[config.mk]
export PLATFORM = ihp-sg13g2
export DESIGN_NAME = alu_rr_scheduler
export DESIGN_NICKNAME = d
export VERILOG_FILES = /design/src/rtl/alu_pkg.sv /design/src/rtl/rr_arbiter2.sv /design/src/rtl/alu_rr_scheduler.sv
export SDC_FILE = /design/constraint.sdc
export NUM_CORES = 1
export LEC_CHECK = 0
export BUFFER_PORTS_ARGS = -buffer_cell sg13g2_buf_2
export CORE_ASPECT_RATIO = 1.75
export CORE_MARGIN = 24
export CORE_UTILIZATION = 35
export CTS_CLUSTER_SIZE = 7
export DETAILED_ROUTE_END_ITERATION = 16
export GPL_ROUTABILITY_DRIVEN = 0
export PLACE_DENSITY = 0.71
export SETUP_SLACK_MARGIN = 0.15
export SKIP_CTS_REPAIR_TIMING = 1
export SYNTH_ARGS = -nofsm -noshare
export SYNTH_HDL_FRONTEND = slang
export SYNTH_SLANG_ARGS = --single-unit
[constraint.sdc]
create_clock -name i_clock -period 1.1 [get_ports i_clock]
set_input_delay 0.11 -clock i_clock [delete_from_list [all_inputs] [get_ports i_clock]]
set_output_delay 0.11 -clock i_clock [all_outputs]
set_load 0.1 [all_outputs]
[src/rtl/alu_pkg.sv]
// rtl/alu_pkg.sv - opcode constants, legal-opcode check and FSM encoding for alu_rr_scheduler
package alu_pkg;

  localparam logic [5:0] OP_ADD = 6'b100000;
  localparam logic [5:0] OP_SUB = 6'b100010;
  localparam logic [5:0] OP_AND = 6'b100100;
  localparam logic [5:0] OP_OR  = 6'b100101;
  localparam logic [5:0] OP_XOR = 6'b100110;
  localparam logic [5:0] OP_SRA = 6'b000011;
  localparam logic [5:0] OP_SRL = 6'b000010;
  localparam logic [5:0] OP_NOR = 6'b100111;

  typedef enum logic [1:0] {
    ST_IDLE = 2'd0,
    ST_EXEC = 2'd1,
    ST_RESP = 2'd2
  } state_e;

  function automatic logic is_legal_op(input logic [5:0] op);
    case (op)
      OP_ADD, OP_SUB, OP_AND, OP_OR,
      OP_XOR, OP_SRA, OP_SRL, OP_NOR: is_legal_op = 1'b1;
      default:                        is_legal_op = 1'b0;
    endcase
  endfunction

endpackage

[src/rtl/rr_arbiter2.sv]
// rtl/rr_arbiter2.sv - 2-way round-robin winner select; the pointer requester wins ties
module rr_arbiter2 (
  input  logic [1:0] i_valid,
  input  logic       i_ptr,
  output logic [1:0] o_grant,
  output logic       o_idx,
  output logic       o_any
);

  always_comb begin
    o_any   = |i_valid;
    o_idx   = i_valid[i_ptr] ? i_ptr : ~i_ptr;
    o_grant = o_any ? (o_idx ? 2'b10 : 2'b01) : 2'b00;
  end

endmodule

[src/rtl/alu_rr_scheduler.sv]
// rtl/alu_rr_scheduler.sv - shares one ALU between two requesters, round-robin, one transaction at a time
// Optional: ALU_SCHED_ILLEGAL_OP_CHECK_EN answers illegal opcodes directly with result 0 and o_err=1.
module alu_rr_scheduler
  import alu_pkg::*;
#(
  parameter int NB_DATA     = 8,
  parameter int NB_OPCODE   = 6,
  parameter int ALU_LATENCY = 0
) (
  input  logic                   i_clock,
  input  logic                   i_reset,
  input  logic [1:0]             i_req_valid,
  input  logic [2*NB_DATA-1:0]   i_req_data_a,
  input  logic [2*NB_DATA-1:0]   i_req_data_b,
  input  logic [2*NB_OPCODE-1:0] i_req_op,
  output logic [1:0]             o_req_ready,
  output logic [NB_DATA-1:0]     o_alu_data_a,
  output logic [NB_DATA-1:0]     o_alu_data_b,
  output logic [NB_OPCODE-1:0]   o_alu_op,
  input  logic [NB_DATA-1:0]     i_alu_result,
  output logic [1:0]             o_rsp_valid,
  output logic [NB_DATA-1:0]     o_rsp_result,
  input  logic [1:0]             i_rsp_ready,
  output logic                   o_busy,
  output logic                   o_err
);

  state_e               state_q, state_d;
  logic                 ptr_q, ptr_d;
  logic                 g_q, g_d;
  logic [3:0]           cnt_q, cnt_d;
  logic [NB_DATA-1:0]   a_q, a_d;
  logic [NB_DATA-1:0]   b_q, b_d;
  logic [NB_OPCODE-1:0] op_q, op_d;
  logic [NB_DATA-1:0]   res_q, res_d;
`ifdef ALU_SCHED_ILLEGAL_OP_CHECK_EN
  logic                 err_q, err_d;
`endif

  logic [1:0]           arb_grant;
  logic                 arb_idx;
  logic                 arb_any;
  logic [NB_OPCODE-1:0] sel_op;

  rr_arbiter2 u_arb (
    .i_valid (i_req_valid),
    .i_ptr   (ptr_q),
    .o_grant (arb_grant),
    .o_idx   (arb_idx),
    .o_any   (arb_any)
  );

  assign sel_op = arb_idx ? i_req_op[NB_OPCODE +: NB_OPCODE] : i_req_op[0 +: NB_OPCODE];

  always_ff @(posedge i_clock) begin
    if (i_reset) begin
      state_q <= ST_IDLE;
      ptr_q   <= 1'b0;
      g_q     <= 1'b0;
      cnt_q   <= '0;
      a_q     <= '0;
      b_q     <= '0;
      op_q    <= '0;
      res_q   <= '0;
`ifdef ALU_SCHED_ILLEGAL_OP_CHECK_EN
      err_q   <= 1'b0;
`endif
    end else begin
      state_q <= state_d;
      ptr_q   <= ptr_d;
      g_q     <= g_d;
      cnt_q   <= cnt_d;
      a_q     <= a_d;
      b_q     <= b_d;
      op_q    <= op_d;
      res_q   <= res_d;
`ifdef ALU_SCHED_ILLEGAL_OP_CHECK_EN
      err_q   <= err_d;
`endif
    end
  end

  always_comb begin
    state_d = state_q;
    ptr_d   = ptr_q;
    g_d     = g_q;
    cnt_d   = cnt_q;
    a_d     = a_q;
    b_d     = b_q;
    op_d    = op_q;
    res_d   = res_q;
`ifdef ALU_SCHED_ILLEGAL_OP_CHECK_EN
    err_d   = err_q;
`endif
    case (state_q)
      ST_IDLE: begin
        if (arb_any) begin
          a_d     = arb_idx ? i_req_data_a[NB_DATA +: NB_DATA] : i_req_data_a[0 +: NB_DATA];
          b_d     = arb_idx ? i_req_data_b[NB_DATA +: NB_DATA] : i_req_data_b[0 +: NB_DATA];
          op_d    = sel_op;
          g_d     = arb_idx;
          cnt_d   = 4'(ALU_LATENCY);
          state_d = ST_EXEC;
`ifdef ALU_SCHED_ILLEGAL_OP_CHECK_EN
          // Illegal opcodes never reach the ALU result path.
          if (!is_legal_op(6'(sel_op))) begin
            res_d   = '0;
            err_d   = 1'b1;
            state_d = ST_RESP;
          end else begin
            err_d   = 1'b0;
          end
`endif
        end
      end
      ST_EXEC: begin
        if (cnt_q != 4'd0) begin
          cnt_d = cnt_q - 4'd1;
        end else begin
          res_d   = i_alu_result;
          state_d = ST_RESP;
        end
      end
      ST_RESP: begin
        if (i_rsp_ready[g_q]) begin
          ptr_d   = ~g_q;
          state_d = ST_IDLE;
        end
      end
      default: state_d = ST_IDLE;
    endcase
  end

  always_comb begin
    o_req_ready  = (state_q == ST_IDLE) ? arb_grant : 2'b00;
    o_rsp_valid  = (state_q == ST_RESP) ? (g_q ? 2'b10 : 2'b01) : 2'b00;
    o_busy       = (state_q != ST_IDLE);
    o_alu_data_a = a_q;
    o_alu_data_b = b_q;
    o_alu_op     = op_q;
    o_rsp_result = res_q;
`ifdef ALU_SCHED_ILLEGAL_OP_CHECK_EN
    o_err        = err_q;
`else
    o_err        = 1'b0;
`endif
  end

endmodule

* Yosys cells after proc, flatten, opt, wreduce, memory -nomap -nowiden *
Cells that the tools add are included.
Widths: inputs -> output; s select.

word-level totals
  output and inout bits = 36
  bits in registers = 38
  bits of input ports = 58
  logic and storage cells = 50

operators by class
  equal/unequal tests = 6
  muxes and demuxes = 20
  add/sub/neg operators = 1
  bitwise operators = 3
  order comparisons = 2
  reduce and logical (&&, ||, !) cells = 10

operators by type and width
  operator             number
  $mux 2               8
  $mux 8               2
  $mux 4               2
  $ne 2x2->1 const B   4
  $pmux 4 s2           1
  $mux 6               1
  $pmux 2 s3           1
  $reduce_and 2->1     3
  $reduce_and 3->1     2
  $mux 1               5
  $lt 1x2->1 const B   2
  $reduce_bool 2->1    2
  $reduce_bool 4->1    1
  $sub 4x1->4 const B  1
  $not 1->1            3
  $eq 2x1->1 const B   1
  $eq 2x2->1 const B   1
  $logic_not 2->1      1
  $reduce_or 2->1      1

* Longest topological paths before layout *
Gate-level depths: netlist (run 1).

  depth in word-level cells = 6
  gate-level depth with buffers = 7
  mapped depth without buffers = 4

* Modules after synthesis *
From an unflattened synthesis (run 1), not the netlist that was laid out.

second synthesis, totals
  cell total of the unflattened synthesis = 224
  area, all modules = 3808.4 um2

by module, submodules not included
  module            area each (um2)  seq. area each (um2)  instances  cells an instance
  alu_rr_scheduler  3755.7           1861.6                1          218
  rr_arbiter2       52.6             0.0                   1          6

* Least setup slack after synthesis (run 1) *
OpenSTA, ideal clock, no wires.

  kind = register to output
  start point = register state_q[0]
  end point = output o_req_ready[1]
  arrival time = 1363 ps
  stages on the path, launching flop included = 4
  data required time = 990 ps
  slack = -373 ps
  buffers on the path = 0
  cell sequence = dfrbpq_1 -> or2_1 -> or2_1 -> nor2_1

between the ends
  word-level cells in the longest chain between the ends = 2

RTL lines
  what                      RTL line                 RTL
  start: declaration        alu_rr_scheduler.sv:28   state_e state_q, state_d;
  start signal: assignment  alu_rr_scheduler.sv:69   state_q <= state_d;
  $logic_not 2->1           alu_rr_scheduler.sv:135  o_req_ready = (state_q == ST_IDLE) ? arb_grant : 2'b00;
  $mux 2                    alu_rr_scheduler.sv:135
  end: declaration          alu_rr_scheduler.sv:16   output logic [1:0] o_req_ready,

Every way passes these cells.

* Worst setup path after layout (run 1) *
  start point = register state_q[1]
  end point = output o_req_ready[0]

Same word-level chain as after synthesis.

==> results of run 1 <==
==> final timing paths <==
| check | end | cells after the start |
|---|---|---|
| max | o_req_ready[0] | 5 |
| min | cnt_q[1] | 2 |
| max reg2reg | o_alu_op[1] | 8 |
| min reg2reg | cnt_q[3] | 2 |
==> through the flow <==
step	instance area [sq um]	std cells
final	5380	384
after floorplan	3880	248
after detailed placement	4850	353
after global routing	5380	384
after global placement	4850	353
after CTS	5030	369
==> cells in the final DEF (no fill, tap or decap), drive strengths merged, types with 3 or more instances in the layout <==
cell type,netlist,layout
a21oi,28,28
and2,12,12
buf,19,153
dfrbpq,38,38
inv,2,4
mux2,8,8
nand2,6,6
nand3,3,3
nand3b,23,23
nor2,9,9
nor2b,5,5
o21ai,47,47
or2,4,4
tiehi,1,38
==> critical path, cell delays in order (launching register included) <==
cell,delay [ns]
dfrbpq_2,0.21
or2_2,0.15
nor2_2,0.09
buf_8,0.09
and2_2,0.12
buf_16,0.10
==> sequential cells by signal (all words and copies together), names as in the netlist <==
signal,cells
o_alu_data_b,8
o_alu_op,6
cnt_q,4
state_q,2
o_rsp_result,8
o_alu_data_a,8
g_q,1
ptr_q,1
==> layout make-up <==
| type | instances | share of cell area, % |
|---|---|---|
| clock buffer | 14 | 3.10 |
| clock inverter | 2 | 0.202 |
| inverter | 2 | 0.202 |
| multi-input combinational | 150 | 28.3 |
| sequential | 38 | 34.7 |
| tie | 39 | 5.26 |
| timing repair buffer | 139 | 28.2 |
==> report_power, final <==
group,internal (W),switching [W]
logic,0.000512,0.000929
clock network,0.000356,0.000342
registers,0.00207,0.0000597
total,0.00294,0.00133
==> cells by family (layout without fill, tap and decap cells) <==
kind of cell	count (synthesis)	count (layout)	share of synthesized area, %
AOI/OAI and AO/OA	77	77	19.6
buffers and inverters	21	157	5.72
DFF	38	38	51.9
muxes	8	8	4.05
other	2	39	0.405
and+or+nand+nor	65	65	18.3
==> layer usage <==
| layer | up-vias | part of all wire, % |
|---|---|---|
| Metal5 | - | 0 |
| Metal4 | 0 | 2.1 |
| Metal3 | 34 | 37 |
| Metal2 | 891 | 61 |
| Metal1 | 1074 | - |
==> metrics.txt, run 1 <==
max-fanout violation count 0; root buffer selected by CTS buf_4; clock buffer depth 2; RSZ-0062 raised after global routing yes; leakage power 308 nW; Synth Flop Type dfrbpq_1; Metal2 GRT Util 17.0%; Period minus WS final 1.10 ns; hold_ws 0.0596 ns; Synth Register Bits 38; starting density of the core 36.6%; Worst Setup SP state_q[1]; Util after Layout 54.8%; Nets 437; row count 34; critical hold path startpoint i_reset; Die ar. between 20,000 and 25,000 sq um; share of cells above drive strength 1 35.7%; Skew-Pair Late Insertion Delay 0.23 ns; crit end category primary output; final-layout fill cell count 593; vias post-DR 1,999; total core area 9810 sq um; DR DRC count 0; PwrDens 794 nW/um^2; Area contributors post-synth dfrbpq_1 (52%), o21ai_1 (12%), nand3b_1 (8.1%), a21oi_1 (7.1%), mux2_1 (4.0%); Mapped Avg Cell Area around 17 sq um; CTS Buf Count 9; WP data arrival slightly below 1 ns; vias in the first global route around 1,900; CP Max Fanout 5; GRT Residual Overflow 0; post-detail-place hpwl ~8000 microns; yosys warns 1; Area Overhead vs Synth 50.0%; multi-input combinational cell area 1520 sq um; Diodes inserted 0; Slew Viols, Final 0; # clock sinks 38; initial antenna violation count 0; Metal4 usage 0%; worst rel slew slack 90.6%; count leader, synth o21ai_1; first-pass GRT wire length 14,100 microns; input/output buffers 92; die height around 180 microns; Synth cell types 25; Syn Inst Count 211; busiest layer in global routing Metal2; drt wl/cell 25.7 microns; H-tree levels 3; area leader, netlist dfrbpq_1; vias per cell 5.21; IO Pins 94; synth cell count leaders o21ai_1 (47), dfrbpq_1 (38), a21oi_1 (28), nand3b_1 (23), and2_1 (12); Max Freq 0.910 GHz; final hold vios 0; Die W about 120 microns; routed length on Metal2 6020 microns; TritonCTS clock tree done; Sequential Area 1870 sq um; skew final between 0.006 and 0.007 ns; worst vdd ir 5.56 mV; Overall Power 0.00427 W; DRT Pass-1 Iters 4; R2R Setup Slk 0.04 ns; Well Taps 0; Metal3 WL 3660 microns; post-detailed-routing wire length 9890 microns; max cap viols 0; Place WS 0.133 ns; period utilisation layout 99.9%; TNS Setup 0 ns; r2r startpoint state_q[1]; total routing usage reported by global routing 5.93%; largest net degree at the start of global routing 9; Cell Area, Synth about 3600 sq um; HP Class primary input to flip-flop; clock-pin slew on the worst setup and hold paths ~0.04 ns; sequential area share after synthesis approximately half; worst setup margin 0.00102 ns; grt Metal3 use 7.81%; DRT iter0 DRCs approximately 140; routed length on Metal4 211 microns; top-area cell type share of the netlist area 51.9%; Critical Path RT 0.99 ns; final setup vio count 0; status finished, final reports clean; Tightest Pin Transition 0.237 ns; CP Launch Type flip-flop; Crit Path Class flip-flop to primary output; post-route ant nets 0
Power figures use the tool's default switching activity.
==> run 2: changes to the inputs <==
==> constraint.sdc (replaced) <==
create_clock -name i_clock -period 1.1 [get_ports i_clock]
set_input_delay 0.11 -clock i_clock [delete_from_list [all_inputs] [get_ports i_clock]]
set_output_delay 0.11 -clock i_clock [all_outputs]
set_load 0.02 [all_outputs]
==> metrics.txt, run 2 (synthesis gave the netlist of run 1 again) <==
DR top layer Metal4 (unchanged); starting density of the core 36.6% (unchanged); worst setup margin 0.0350 ns (was 0.00102 ns); Layout Cells excl Fill 374 (was 384); CTS Buf Count 9 (unchanged); DRT iter0 DRCs 104 (was 144); drt wl/cell 25.8 microns (was 25.7 microns); most frequent cells in the layout buf_2 (95), o21ai_1 (47), tiehi (38), dfrbpq_1 (35), a21oi_1 (28) (was buf_2 (101), o21ai_1 (47), tiehi (38), dfrbpq_1 (35)); die height 182 microns (unchanged); Largest stage delay, worst path 0.20 ns (was 0.21 ns); share of cells above drive strength 1 34.5% (was 35.7%); TritonCTS clock tree done (unchanged); HP Class primary input to flip-flop (unchanged); max-fanout violation count 0 (unchanged); DR DRC count 0 (unchanged); leakage power 316 nW (was 308 nW); final setup vio count 0 (unchanged); Period minus WS final 1.06 ns (was 1.10 ns); final hold vios 0 (unchanged); worst vdd ir 4.87 mV (was 5.56 mV); total core area 9810 sq um (unchanged); Crit Path Class flip-flop to primary output (unchanged); vias in the first global route 1,953 (was 1,901); worst rel slew slack 92.6% (was 90.6%); GRT Residual Overflow 0 (unchanged); crit end category primary output (unchanged); vias per cell 5.20 (was 5.21); IO Pins 94 (unchanged); max cap viols 0 (unchanged); largest net degree at the start of global routing 9 (unchanged); Buf+Inv Stages, Crit Path 2 (unchanged); Nets 432 (was 437); Well Taps 0 (unchanged); routed length on Metal4 122 microns (was 211 microns); routed length on Metal2 5720 microns (was 6020 microns); WP data arrival 0.95 ns (was 0.99 ns); clock buffer depth 2 (unchanged); commonest non-fill, non-tap cell in the layout buf_2 (unchanged); CP cell instances or2_1 > nor2_2 > buf_8 > and2_2 > buf_8 (was or2_2 > nor2_2 > buf_8 > and2_2 > buf_16); RSZ-0062 raised after global routing yes (unchanged); vias post-DR 1,943 (was 1,999); H-tree levels 3 (unchanged); post-detail-place hpwl 7870 microns (was 8140 microns); Max Freq 0.939 GHz (was 0.910 GHz); Overall Power 0.00370 W (was 0.00427 W); Die ar. 22,600 sq um (unchanged); total routing usage reported by global routing 5.78% (was 5.93%); input/output buffers 92 (unchanged); post-detailed-routing wire length 9660 microns (was 9890 microns); skew final 0.00380 ns (was 0.00607 ns); CP Max Fanout 4 (was 5); Area Overhead vs Synth 47.1% (was 50.0%); root buffer selected by CTS buf_4 (unchanged); Die W 125 microns (unchanged); family with the most delay on the worst path simple AND/OR/NAND/NOR gates (unchanged); CP dominant cell by count buf_8; DRT Pass-1 Iters 4 (unchanged); first-pass GRT wire length 13,900 microns (was 14,100 microns); Skew-Pair Late Insertion Delay 0.23 ns (about the same); # clock sinks 38 (unchanged); PwrDens 702 nW/um^2 (was 794 nW/um^2); Slew Viols, Final 0 (unchanged); initial antenna violation count 0 (unchanged); slowest cell on the critical path dfrbpq_2 (unchanged); status finished, final reports clean (unchanged); Place WS 0.0478 ns (was 0.133 ns); post-route ant nets 0 (unchanged); row count 34 (unchanged); Diodes inserted 0 (unchanged); Metal3 WL 3820 microns (was 3660 microns); period utilisation layout 96.8% (was 99.9%); Tightest Pin Transition 0.184 ns (was 0.237 ns); Critical Path RT 0.99 ns (about the same); placed insts 348 (was 353); clock-pin slew on the worst setup and hold paths 0.04 ns (about the same); CP Launch Type flip-flop (unchanged)
-- run 2: cell types whose count changed in the layout (fill, tap and decap cells not counted), sizes merged --
| cell | change |
|---|---|
| buf | -10 |
-- run 2: report_power, final --
group / switching (W) / total, W / internal [W]
registers: 0.0000597 / 0.00213 / 0.00208
clock network: 0.000310 / 0.000615 / 0.000305
logic: 0.000461 / 0.000954 / 0.000493
total: 0.000830 / 0.00370 / 0.00287
-- run 2: final cells by class --
| type | instances | area, sq um |
|---|---|---|
| Clock buffer | 9 | 131 |
| Clock inverter | 2 | 10.9 |
| Fill cell | 579 | 4530 |
| Inverter | 2 | 10.9 |
| Multi-Input combinational cell | 150 | 1510 |
| Sequential cell | 38 | 1870 |
| Tie cell | 39 | 283 |
| Timing Repair Buffer | 134 | 1460 |
-- run 2: metal layers --
metal,track usage (%),vias up
Metal1,-,1060
Metal2,16.1,857
Metal3,8.00,26
Metal4,0,0
Metal5,0,-
-- run 2: final timing paths --
path              startpoint  slack, ns  cells past startpoint              end
setup / recovery  state_q[1]       0.04                      5   o_req_ready[0]
hold / removal       i_reset       0.07                      2            ptr_q
hold reg to reg     cnt_q[3]       0.31                      2         cnt_q[3]
setup reg to reg  state_q[0]       0.09                      6  o_rsp_result[7]
-- run 2: per-stage QoR --
step                      hold WS, ns  utilization, %  cell area [sq um]  setup TNS, ns
after CTS                      0.0613            49.6               4860        -0.0493
after global routing           0.0570            53.8               5270        -0.0491
after global placement          0.282            48.1               4720              0
after detailed placement        0.292            48.1               4720              0
final                          0.0741            53.8               5270              0
after floorplan                 0.267               -               3850              0
